<file path="config.mk">
export PLATFORM = asap7
export DESIGN_NAME = cbrt_dispatch
export DESIGN_NICKNAME = d
export VERILOG_FILES = /design/src/rtl/cbrt_dispatch_pkg.sv /design/src/rtl/cbrt_dispatch_sync_fifo.sv /design/src/rtl/cbrt_dispatch.sv
export SDC_FILE = /design/constraint.sdc
export NUM_CORES = 1
export LEC_CHECK = 0
export BUFFER_PORTS_ARGS = -buffer_cell BUFx2_ASAP7_75t_R
export CAP_MARGIN = 20
export CELL_PAD_IN_SITES_DETAIL_PLACEMENT = 1
export CELL_PAD_IN_SITES_GLOBAL_PLACEMENT = 1
export CORE_MARGIN = 1.2
export CORE_UTILIZATION = 35
export CORNER = TC
export DETAILED_ROUTE_END_ITERATION = 8
export GPL_TIMING_DRIVEN = 0
export MAX_ROUTING_LAYER = M5
export PLACE_DENSITY = 0.65
export SYNTH_ARGS = -nofsm -noshare
export SYNTH_HDL_FRONTEND = slang
export SYNTH_SLANG_ARGS = --single-unit
export TNS_END_PERCENT = 30
</file>
<file path="constraint.sdc">
# times in ps, capacitances in fF
create_clock -name clk_i -period 905 [get_ports clk_i]
set_clock_uncertainty 10 [all_clocks]
set_input_delay 181 -clock clk_i [delete_from_list [all_inputs] [get_ports clk_i]]
set_output_delay 181 -clock clk_i [all_outputs]
set_load 0.5 [all_outputs]
</file>
<file path="src/rtl/cbrt_dispatch_pkg.sv">
// Shared constants and FSM encoding for the cube-root dispatcher.
package cbrt_dispatch_pkg;

  localparam int DEPTH_DEFAULT = 4;
  localparam int W_DEFAULT     = 8;
  localparam int ACK_TIMEOUT   = 4;
  localparam int ACK_CNT_W     = $clog2(ACK_TIMEOUT);

  typedef enum logic [2:0] {
    ST_IDLE      = 3'd0,
    ST_LAUNCH    = 3'd1,
    ST_WAIT_ACK  = 3'd2,
    ST_WAIT_DONE = 3'd3,
    ST_HOLD      = 3'd4
  } state_e;

endpackage

</file>
<file path="src/rtl/cbrt_dispatch_sync_fifo.sv">
// Operand FIFO: power-of-two depth, order preserving, push accepted at full
// only when a pop happens in the same cycle.
module sync_fifo #(
  parameter int DEPTH = 4,
  parameter int W     = 8
) (
  input  logic         clk_i,
  input  logic         rst_i,
  input  logic         push_i,
  input  logic [W-1:0] push_data_i,
  input  logic         pop_i,
  output logic         full_o,
  output logic         empty_o,
  output logic [W-1:0] head_o
);

  localparam int AW = $clog2(DEPTH);

  logic [W-1:0]  mem_q [DEPTH];
  logic [W-1:0]  mem_d [DEPTH];
  logic [AW-1:0] wr_ptr_q, wr_ptr_d;
  logic [AW-1:0] rd_ptr_q, rd_ptr_d;
  logic [AW:0]   count_q, count_d;
  logic          do_push, do_pop;

  assign full_o  = (count_q == (AW+1)'(DEPTH));
  assign empty_o = (count_q == '0);
  assign head_o  = mem_q[rd_ptr_q];

  always_comb begin
    do_pop   = pop_i & ~empty_o;
    do_push  = push_i & (~full_o | do_pop);
    mem_d    = mem_q;
    wr_ptr_d = wr_ptr_q;
    rd_ptr_d = rd_ptr_q;
    if (do_push) begin
      mem_d[wr_ptr_q] = push_data_i;
      wr_ptr_d        = wr_ptr_q + 1'b1;
    end
    if (do_pop) begin
      rd_ptr_d = rd_ptr_q + 1'b1;
    end
    count_d = count_q + {{AW{1'b0}}, do_push} - {{AW{1'b0}}, do_pop};
  end

  always_ff @(posedge clk_i) begin
    if (!rst_i) begin
      wr_ptr_q <= '0;
      rd_ptr_q <= '0;
      count_q  <= '0;
    end else begin
      mem_q    <= mem_d;
      wr_ptr_q <= wr_ptr_d;
      rd_ptr_q <= rd_ptr_d;
      count_q  <= count_d;
    end
  end

endmodule

</file>
<file path="src/rtl/cbrt_dispatch.sv">
// Dispatches queued operands one at a time to an external cube-root unit and
// holds each result until the downstream accepts it.
module cbrt_dispatch
  import cbrt_dispatch_pkg::*;
#(
  parameter int DEPTH = DEPTH_DEFAULT,
  parameter int W     = W_DEFAULT
) (
  input  logic         clk_i,
  input  logic         rst_i,
  input  logic         in_valid_i,
  output logic         in_ready_o,
  input  logic [W-1:0] in_data_bi,
  output logic         out_valid_o,
  input  logic         out_ready_i,
  output logic [W-1:0] out_data_bo,
  output logic         root_start_o,
  output logic [W-1:0] root_x_bo,
  input  logic         root_busy_i,
  input  logic [W-1:0] root_y_bi,
  output logic         err_o
);

  state_e               state_q, state_d;
  logic [ACK_CNT_W-1:0] ack_cnt_q, ack_cnt_d;
  logic [W-1:0]         root_x_q, root_x_d;
  logic [W-1:0]         out_data_q, out_data_d;
  logic                 out_valid_q, out_valid_d;
  logic                 err_q, err_d;
  logic                 fifo_pop, fifo_full, fifo_empty, root_start;
  logic [W-1:0]         fifo_head;

  // A pop frees a slot in the same cycle, so a full FIFO can still take a push.
  assign in_ready_o   = rst_i & (~fifo_full | fifo_pop);
  assign out_valid_o  = out_valid_q;
  assign out_data_bo  = out_data_q;
  assign root_start_o = root_start;
  assign root_x_bo    = root_x_q;
  assign err_o        = err_q;

  sync_fifo #(
    .DEPTH(DEPTH),
    .W    (W)
  ) u_fifo (
    .clk_i      (clk_i),
    .rst_i      (rst_i),
    .push_i     (in_valid_i & in_ready_o),
    .push_data_i(in_data_bi),
    .pop_i      (fifo_pop),
    .full_o     (fifo_full),
    .empty_o    (fifo_empty),
    .head_o     (fifo_head)
  );

  always_comb begin
    state_d     = state_q;
    ack_cnt_d   = ack_cnt_q;
    root_x_d    = root_x_q;
    out_data_d  = out_data_q;
    out_valid_d = out_valid_q;
    err_d       = err_q;
    fifo_pop    = 1'b0;
    root_start  = 1'b0;
    unique case (state_q)
      ST_IDLE: begin
        if (!fifo_empty && !out_valid_q) begin
          fifo_pop = 1'b1;
          root_x_d = fifo_head;
          state_d  = ST_LAUNCH;
        end
      end
      ST_LAUNCH: begin
        root_start = 1'b1;
        ack_cnt_d  = '0;
        state_d    = ST_WAIT_ACK;
      end
      ST_WAIT_ACK: begin
        if (root_busy_i) begin
          state_d = ST_WAIT_DONE;
        end else if (ack_cnt_q == ACK_CNT_W'(ACK_TIMEOUT - 1)) begin
          err_d   = 1'b1;
          state_d = ST_IDLE;
        end else begin
          ack_cnt_d = ack_cnt_q + 1'b1;
        end
      end
      ST_WAIT_DONE: begin
        if (!root_busy_i) begin
          out_data_d  = root_y_bi;
          out_valid_d = 1'b1;
          state_d     = ST_HOLD;
        end
      end
      ST_HOLD: begin
        if (out_valid_q && out_ready_i) begin
          out_valid_d = 1'b0;
          state_d     = ST_IDLE;
        end
      end
      default: state_d = ST_IDLE;
    endcase
  end

  always_ff @(posedge clk_i) begin
    if (!rst_i) begin
      state_q     <= ST_IDLE;
      ack_cnt_q   <= '0;
      root_x_q    <= '0;
      out_data_q  <= '0;
      out_valid_q <= 1'b0;
      err_q       <= 1'b0;
    end else begin
      state_q     <= state_d;
      ack_cnt_q   <= ack_cnt_d;
      root_x_q    <= root_x_d;
      out_data_q  <= out_data_d;
      out_valid_q <= out_valid_d;
      err_q       <= err_d;
    end
  end

endmodule
</file>
==> summary.json, run 1 <==
{
  "clock_power_share_pct": 19.8,
  "max-clock-path-buffers": 2,
  "rsz0062_at_grt": "no",
  "maxClockFrequency_ghz": 1.960,
  "vdd_drop_max_v": 0.002245,
  "synthDistinctLibCells": 30,
  "cts.hold.buffers_added": 0,
  "tightest_slew_ps": 66.64,
  "initial_detailed_routing_violation_count": 73,
  "p_leak_nw": 43.47,
  "placement_rows": 40,
  "critical_path_class": "input port to primary output",
  "synth_warn": 1,
  "setup_viol": 0,
  "outcome": "finished clean",
  "crit_path_max_fanout": 10,
  "cts.reportedPaths.clkPinSlew_ps": 22,
  "filler_cells_inserted": 726,
  "cap_viol_max_count": 0,
  "parity_gate_share_of_the_synthesized_area_counting_xor_and_xnor_cells_pct": 1.897,
  "number_of_instances_in_the_synthesized_netlist": 323,
  "all_layer_gr_usage_pct": 7.628,
  "synth_comb_area_leader": "simple AND/OR/NAND/NOR gates",
  "drt-total-wl_um": 822,
  "slew_headroom_pct": 79.17,
  "area_delta_synth_final_pct": 16.93,
  "power.share.sequential_pct": 40.8,
  "die-area_sq_um": 179.3,
  "synth-seq-area-share_pct": 42.76,
  "tritoncts": "done",
  "post-synth-top-area-fraction_pct": 42.76,
  "start_util_pct": 35.89,
  "layout.nets": 394,
  "crit_path_start_kind": "input port",
  "synth_top_cells_by_count": "DFFHQNx1 (62), INVx1 (47), AO21x1 (37)",
  "grt_max_degree": 11,
  "hp-class": "flip-flop to flip-flop",
  "finalCriticalPeriod_ps": 510.2,
  "cts_setup_buffers": 0,
  "place.detailed.hpwl_um": 600.2,
  "power_frac_comb_pct": 39.4,
  "synth_ff_type": "DFFHQNx1",
  "vias_per_cell": 6.123,
  "design.portCount": 41,
  "synth.ff_latch_count": 62,
  "finalHoldViolations": 0,
  "cellInternalPower_mw": 0.2529,
  "yosysMostFrequentCell": "DFFHQNx1",
  "cts.htree.levels": 3,
  "grt_pass1_wl_um": 1350,
  "yosys-top-cells-area": "DFFHQNx1 (43%), OA211x2 (9.4%), AO21x1 (7.7%)",
  "area_fraction_in_compound_gates_after_synthesis_pct": 22.48,
  "adder_and_majority_gate_portion_of_the_synthesized_area_pct": 0.4828,
  "finalCritPeriodShare_pct": 56.38,
  "clk_latency_ps": 62,
  "first_global_vias": 2762,
  "post_route_cells_drive_above_1_share_pct": 40.05,
  "first_pass_iters": 4,
  "gp_routability_congestion": 0.5771,
  "post-synth-top-area-cell": "DFFHQNx1",
  "p_sw_mw": 0.1103,
  "clockRootBuffer": "BUFx4",
  "power.density_nw_per_um2": 7348,
  "cts.sinks": 62,
  "drc": 0,
  "synthSimpleGateAreaFrac_pct": 22.79,
  "core_region_area_sq_um": 117.8,
  "reg2reg_from": "u_fifo.count_q[1]",
  "final_standard_cell_utilization_of_the_core_pct": 41.97,
  "die_y_um": 13.39,
  "die_w_um": 13.39,
  "async_flop_share_pct": 0,
  "startpoint": "rst_i",
  "switching_share_pct": 30.36,
  "worst_setup_path_end_kind": "primary output",
  "drv_slew": 0,
  "synthesis.area_sq_um": 42.28,
  "numCtsBuffers": 9,
  "setup_tns_ps": 0,
  "worst_ep_required_time_ps": 714,
  "worstPathArrival_ps": 319,
  "port-buffer-count": 38,
  "timing.hold.worst.start": "err_o",
  "overflow": 0,
  "wl_per_cell_um": 1.799,
  "mappedNetlistNets": 345,
  "cts.repair.resized": 0,
  "num_vias": 2798,
  "drt.antenna.violating_nets": 0,
  "diodes": 0,
  "avgSynthCellArea_sq_um": 0.1309
}
state kept, by name, summed over array words and instances, names as in the netlist:
signal           flops
u_fifo.mem_q        32
root_x_bo            8
u_fifo.rd_ptr_q      2
u_fifo.count_q       3
out_valid_o          1
u_fifo.wr_ptr_q      2
err_o                1
out_data_bo          8
state_q              3
ack_cnt_q            2
per-stage QoR:
| step | total power [mW] | instance area (sq um) | std cells | setup slack [ps] | hold slack (ps) |
|---|---|---|---|---|---|
| final | 0.3633 | 49.44 | 457 | 394.8 | 43.58 |
| after global routing | 0.3778 | 49.44 | 457 | 386.1 | 46.19 |
| after CTS | 0.3657 | 49.44 | 457 | 391.6 | 44.41 |
| after detailed placement | 0.2960 | 47.39 | 441 | 392.4 | 44.42 |
| after global placement | 0.2954 | 47.39 | 441 | 392.7 | 43.10 |
| after floorplan | 0.2727 | 42.28 | 323 | 428.1 | 41.94 |
cells by family (layout without fill, tap and decap cells):
logic type,after synthesis,in the layout
xor gates and xnor gates,5,5
DFF,62,62
AOI/OAI and AO/OA,90,90
and+or+nand+nor,96,96
adders and majority gates,1,1
buffers and inverters,69,123
critical path, stage by stage:
cell	delay [ps]
BUFx3	22
BUFx2	33
BUFx2	36
AND2x2	27
BUFx2	18
power groups by stage:
| stage | Combinational [mW] | Clock (mW) | Sequential [mW] |
|---|---|---|---|
| 3_3_place_gp | 0.143 | 0 | 0.152 |
| 3_5_place_dp | 0.144 | 0 | 0.152 |
| 2_1_floorplan | 0.122 | 0 | 0.150 |
| 6_report | 0.143 | 0.0719 | 0.148 |
| 5_1_grt | 0.152 | 0.0757 | 0.150 |
| 4_1_cts | 0.145 | 0.0726 | 0.148 |
final cells by class:
cell class              count  area [sq um]  area share (%)
repair buffers             38         2.770           5.603
well taps                  80         2.333           4.718
clock inverters             1       0.07290          0.1474
flip-flops and latches     62         18.08           36.57
inverters                  48         2.114           4.276
multi-input cells         192         20.15           40.76
clock buffers              15         1.983           4.011
plain buffers              21         1.939           3.922
routing by layer:
layer  vias to the layer above  global-route usage, %  routed length, um
M1                        1176                      -                  -
M2                        1513                  14.90                417
M3                          85                  10.02                345
M4                          24                  2.010                 37
M5                           0                  1.932                 23
M6                           0                      -                  0
M7                           -                      -                  0
cell usage in the layout (no fill, tap or decap), types with 5 or more instances in the layout:
cell type  instances
AO21x2             6
BUFx4              9
NAND2x1           23
OA211x2           34
NOR2x1            25
INVx1             47
AND2x2            13
AND3x1             8
BUFx2             54
AO21x1            37
DFFHQNx1          62
BUFx6f             5
OR3x1             11
worst paths after layout:
kind                                          end  slack (ps)  depth (start not counted)
worst min register to register              err_o          44                          1
worst max-delay path                   in_ready_o         395                          5
worst min-delay path                        err_o          44                          1
worst max register to register  u_fifo.count_q[2]         517                          9
Power figures use the tool's default switching activity.
==> run 2: changes to the inputs <==
--- a/config.mk
+++ b/config.mk
@@ -15,7 +15,7 @@
 export DETAILED_ROUTE_END_ITERATION = 8
 export GPL_TIMING_DRIVEN = 0
 export MAX_ROUTING_LAYER = M5
-export PLACE_DENSITY = 0.65
+export PLACE_DENSITY = 0.67
 export SYNTH_ARGS = -nofsm -noshare
 export SYNTH_HDL_FRONTEND = slang
 export SYNTH_SLANG_ARGS = --single-unit
==> constraint.sdc (replaced) <==
# times in ps, capacitances in fF
create_clock -name clk_i -period 410 [get_ports clk_i]
set_clock_uncertainty 10 [all_clocks]
set_input_delay 82 -clock clk_i [delete_from_list [all_inputs] [get_ports clk_i]]
set_output_delay 82 -clock clk_i [all_outputs]
set_load 0.5 [all_outputs]
==> run 2 against run 1 <==
Against the previous run: worst hold slack got worse by 9.4 ps; sequential share of layout area fell by 0.13 points; critical path depth rose by 4; register-to-register slack got worse by 500 ps; count of clock-buffer cells in the layout fell by 1; design area rose by 0.35%; sequential power rose by 120%; routed wire length rose by 3.4%; sequential cell count did not move; global-route usage rose by 0.094 points; critical endpoint is now u_fifo.count_q[2]; highest routed layer unchanged; power rose by 120%.
==> summary.json, run 2 (synthesis gave the netlist of run 1 again) <==
{
  "stdcell_area_sq_um": 49.62,
  "port-buffer-count": 38,
  "clockRootBuffer": "BUFx4",
  "total_power_mw": 0.8150,
  "max-clock-path-buffers": 2,
  "core_region_area_sq_um": 117.8,
  "place_worst_setup_slack_ps": 20.54,
  "worst_ep_required_time_ps": 457,
  "initial_detailed_routing_violation_count": 50,
  "crit_path_start_kind": "flip-flop",
  "worst_path_dominant_cell_family": "simple AND/OR/NAND/NOR gates",
  "finalHoldViolations": 0,
  "cts.reportedPaths.clkPinSlew_ps": 23,
  "setup_tns_ps": 0,
  "finalCritPeriodShare_pct": 95.24,
  "drt-total-wl_um": 850,
  "power.density_nw_per_um2": 16430,
  "layout_common_cells": "DFFHQNx1 (62), BUFx2 (52), INVx1 (47)",
  "design.portCount": 41,
  "cp_num_buf_inv": 2,
  "overflow": 0,
  "crit_top_cell": "XNOR2x2",
  "critical_path.cell_chain": "AND3x4, NAND3x1, BUFx2, INVx1, NAND2x1, FAx1, XNOR2x2, XNOR2x2, AND2x2",
  "drc": 0,
  "most_common_cell_after_layout_fill_and_taps_aside": "DFFHQNx1",
  "standard_cell_with_the_maximum_stage_delay_on_the_critical_path": "DFFHQNx1",
  "drt.antenna.violating_nets": 0,
  "largest_register_ffs": 32,
  "maxClockFrequency_ghz": 2.561,
  "hp-class": "input port to flip-flop",
  "vias_per_cell": 6.326,
  "critical_path_class": "flip-flop to flip-flop",
  "p_leak_nw": 43.79,
  "die-area_sq_um": 179.3,
  "tightest_slew_ps": 67.09,
  "crit_path_max_fanout": 10,
  "num_vias": 2891,
  "layout.nets": 394,
  "setup_viol": 0,
  "cts_setup_buffers": 0,
  "max_stage_delay_ps": 76,
  "worst_setup_path_end_kind": "flip-flop",
  "post_route_cells_drive_above_1_share_pct": 40.05,
  "drv_slew": 0,
  "area_delta_synth_final_pct": 17.34,
  "outcome": "finished clean",
  "tritoncts": "done",
  "start_util_pct": 35.89,
  "numCtsBuffers": 9,
  "placement_rows": 40,
  "cts.repair.resized": 0,
  "die_w_um": 13.39,
  "detailroute.wirelength.m3_um": 395,
  "clk_latency_ps": 62,
  "finalCriticalPeriod_ps": 390.5,
  "rsz0062_at_grt": "no",
  "die_y_um": 13.39,
  "cts.hold.buffers_added": 0,
  "worst_slack_ps": 19.50,
  "first_pass_iters": 3,
  "m2_routed_length_um": 381,
  "cts.sinks": 62,
  "place.detailed.hpwl_um": 611.3,
  "final_standard_cell_utilization_of_the_core_pct": 42.12,
  "route.m4.wl_um": 51,
  "all_layer_gr_usage_pct": 7.723,
  "most_flop_heavy_register": "u_fifo.mem_q",
  "vdd_drop_max_v": 0.005140,
  "gp_routability_congestion": 0.5773,
  "slew_headroom_pct": 79.03,
  "cts.htree.levels": 3,
  "wl_per_cell_um": 1.860,
  "placed_area_sq_um": 47.39,
  "first_global_vias": 2872,
  "worstPathArrival_ps": 438,
  "grt_pass1_wl_um": 1352,
  "grt_max_degree": 12,
  "cap_viol_max_count": 0,
  "diodes": 0
}
-- run 2: cell types whose count changed in the layout (fill, tap and decap cells not counted), sizes merged --
cell,previous run,this run
BUF,74,73
INV,49,50
-- run 2: per-layer routing --
metal,vias to the layer above,share of wire [%],global-route usage [%]
M4,25,6.0,1.811
M1,1176,-,-
M2,1580,45,13.26
M7,-,0,-
M3,110,46,11.84
M6,0,0,-
M5,0,2.6,1.978
-- run 2: final timing paths --
path / start / end / slack [ps] / cells past startpoint
setup / recovery: state_q[0] / u_fifo.count_q[2] / 20 / 9
setup reg to reg: state_q[0] / u_fifo.count_q[2] / 20 / 9
hold reg to reg: err_o / err_o / 43 / 1
hold / removal: in_data_bi[3] / u_fifo.mem_q[27] / 34 / 2
-- run 2: final cells by class --
cell class	instances	area [sq um]
Buffer	21	1.939
Clock buffer	14	2.041
Clock inverter	2	0.1895
Fill cell	744	68.19
Inverter	48	2.114
Multi-Input combinational cell	192	20.15
Sequential cell	62	18.08
Tap cell	80	2.333
Timing Repair Buffer	38	2.770
-- run 2: through the flow --
step | std cells | hold slack [ps]
2_1_floorplan | 323 | 41.94
3_3_place_gp | 441 | 43.03
3_5_place_dp | 441 | 44.12
4_1_cts | 457 | 32.06
5_1_grt | 457 | 30.82
6_report | 457 | 34.14
-- run 2: where the power goes --
part,internal (mW),switching (mW)
logic,0.179,0.140
clock network,0.0990,0.0697
registers,0.288,0.0395
==> run 3: changes to the inputs <==
--- a/config.mk
+++ b/config.mk
@@ -15,7 +15,7 @@
 export DETAILED_ROUTE_END_ITERATION = 8
 export GPL_TIMING_DRIVEN = 0
 export MAX_ROUTING_LAYER = M5
-export PLACE_DENSITY = 0.67
+export PLACE_DENSITY = 0.65
 export SYNTH_ARGS = -nofsm -noshare
 export SYNTH_HDL_FRONTEND = slang
 export SYNTH_SLANG_ARGS = --single-unit
==> constraint.sdc (replaced) <==
# times in ps, capacitances in fF
create_clock -name clk_i -period 390 [get_ports clk_i]
set_clock_uncertainty 10 [all_clocks]
set_input_delay 78 -clock clk_i [delete_from_list [all_inputs] [get_ports clk_i]]
set_output_delay 78 -clock clk_i [all_outputs]
set_load 0.5 [all_outputs]
==> run 3 against run 2 <==
Against the previous run: sequential cell count stayed put; critical path depth did not move; largest power group unchanged; power is 3.5% higher; via count is 3.0% lower; sequential share of layout area grew 0.12 points; sequential power up 5%; critical path type unchanged; worst hold slack lost 4.0 ps; first-iteration DRC count grew 54%; design area is 0.32% lower; routed wire length shrank 3.3%.
==> summary.json, run 3 (synthesis gave the netlist of run 1 again) <==
{
  "outcome": "finished clean",
  "max_stage_delay_ps": 75,
  "reg2reg_from": "u_fifo.count_q[1]",
  "clk_latency_ps": 62,
  "die-area_sq_um": 179.3,
  "hold_slack_ps": 30.13,
  "grt_pass1_wl_um": 1350,
  "finalHoldViolations": 0,
  "rsz0062_at_grt": "no",
  "power_frac_comb_pct": 39.5,
  "area_delta_synth_final_pct": 16.97,
  "layout_common_cells": "DFFHQNx1 (62), BUFx2 (54), INVx1 (46)",
  "p_sw_mw": 0.2565,
  "crit_path_start_kind": "flip-flop",
  "first_pass_iters": 4,
  "port-buffer-count": 38,
  "register_area_sq_um": 18.08,
  "drt.antenna.violating_nets": 0,
  "maxClockFrequency_ghz": 2.699,
  "r2r-end": "u_fifo.count_q[2]",
  "total_power_mw": 0.8437,
  "reg2reg_depth": 9,
  "vias_per_cell": 6.136,
  "numCtsBuffers": 9,
  "vdd_drop_max_v": 0.005244,
  "layout.nets": 394,
  "final_standard_cell_utilization_of_the_core_pct": 41.98,
  "critical_path_class": "flip-flop to flip-flop",
  "setup_tns_ps": 0,
  "worst_setup_path_end_kind": "flip-flop",
  "finalCritPeriodShare_pct": 95.02,
  "setup_slack_of_the_most_critical_reg_to_reg_path_ps": 19,
  "power.density_nw_per_um2": 17060,
  "finalCriticalPeriod_ps": 370.6,
  "all_layer_gr_usage_pct": 7.628,
  "clockRootBuffer": "BUFx4",
  "hp-class": "input port to flip-flop",
  "standard_cell_with_the_maximum_stage_delay_on_the_critical_path": "DFFHQNx1",
  "drc": 0,
  "timing.hold.worst.start": "in_data_bi[0]",
  "switching_share_pct": 30.41,
  "num_vias": 2804,
  "critical_path.cell_chain": "NAND3x1, NAND3x1, BUFx2, INVx2, NAND2x1, FAx1, XNOR2x2, XNOR2x2, AND2x2",
  "multi_input_combinational_cell_area_sq_um": 20.15,
  "power.share.sequential_pct": 40.7,
  "drt-total-wl_um": 822,
  "worst_path_dominant_cell_family": "simple AND/OR/NAND/NOR gates",
  "cap_viol_max_count": 0,
  "most_common_cell_after_layout_fill_and_taps_aside": "DFFHQNx1",
  "cts.sinks": 62,
  "holdPathEnd": "u_fifo.mem_q[8]",
  "most_flop_heavy_register": "u_fifo.mem_q",
  "first_global_vias": 2762,
  "core_region_area_sq_um": 117.8,
  "grt_max_degree": 11,
  "drv_slew": 0,
  "cellInternalPower_mw": 0.5871,
  "worst_hold_path_cells": 2,
  "max-clock-path-buffers": 2,
  "slew_headroom_pct": 79.17,
  "crit_path_max_fanout": 10,
  "gp_routability_congestion": 0.5771,
  "wl_per_cell_um": 1.799,
  "filler_cells_inserted": 725,
  "post_route_cells_drive_above_1_share_pct": 40.32,
  "cts.htree.levels": 3,
  "place.detailed.hpwl_um": 600.2,
  "diodes": 0,
  "worst_ep_required_time_ps": 429,
  "place_worst_setup_slack_ps": 0.8104,
  "cts.reportedPaths.clkPinSlew_ps": 22,
  "worstPathArrival_ps": 410,
  "placement_rows": 40,
  "die_w_um": 13.39,
  "worst_slack_ps": 19.43,
  "setup_viol": 0,
  "cp_num_buf_inv": 2,
  "tritoncts": "done",
  "design.portCount": 41,
  "die_y_um": 13.39,
  "largest_register_ffs": 32,
  "start_util_pct": 35.89,
  "overflow": 0,
  "initial_detailed_routing_violation_count": 77,
  "p_leak_nw": 43.50,
  "clock_power_share_pct": 19.8,
  "tightest_slew_ps": 66.64
}
==> run 3: worst reg2reg max path: cells and delay by family, from the launching register on <==
kind,cells,stage delay [ps]
buf+inv,2,70
fa+ha+maj,1,29
flops,1,75
xor+xnor,2,70
simple gates,4,104
==> run 3: power groups by stage <==
stage,Clock [mW],Combinational (mW),Sequential (mW)
global placement,0,0.333,0.352
global route,0.176,0.354,0.348
detailed placement,0,0.334,0.353
finish,0.167,0.333,0.344
floorplan,0,0.284,0.349
CTS,0.168,0.336,0.345
==> run 3: worst max path at each step <==
stage	startpoint	end	slack, ps	cells after the start
final	u_fifo.count_q[1]	u_fifo.count_q[2]	19	9
after global placement	state_q[0]	u_fifo.count_q[2]	1	9
after CTS	u_fifo.count_q[1]	u_fifo.count_q[2]	19	9
after detailed placement	state_q[0]	u_fifo.count_q[2]	0.8	9
after floorplan	u_fifo.count_q[1]	u_fifo.count_q[2]	36	9
after global routing	u_fifo.count_q[1]	u_fifo.count_q[2]	2	9
==> run 3: through the flow <==
stage | std cells | instance area (sq um)
4_1_cts | 457 | 49.46
3_3_place_gp | 441 | 47.39
6_report | 457 | 49.46
3_5_place_dp | 441 | 47.39
2_1_floorplan | 323 | 42.28
5_1_grt | 457 | 49.46
==> run 3: final cells by class <==
class / instances / area share (%)
Timing Repair Buffer: 38 / 5.601
Sequential cell: 62 / 36.56
Inverter: 48 / 4.304
Clock inverter: 1 / 0.1474
Buffer: 21 / 3.921
Multi-Input combinational cell: 192 / 40.74
Tap cell: 80 / 4.717
Clock buffer: 15 / 4.009
==> run 3: timing repair <==
| item | CTS | global route |
|---|---|---|
| hold buffers | 0 | 0 |
| gates resized for setup | 1 | 0 |
| setup buffers | 0 | 0 |
| setup endpoints to repair | 1 | 0 |
| endpoints found under the hold margin | 0 | 0 |
==> run 3: per-layer routing <==
metal	track usage, %	wire length, um
M6	-	0
M5	1.932	23
M2	14.90	417
M4	2.010	37
M3	10.02	345
M7	-	0
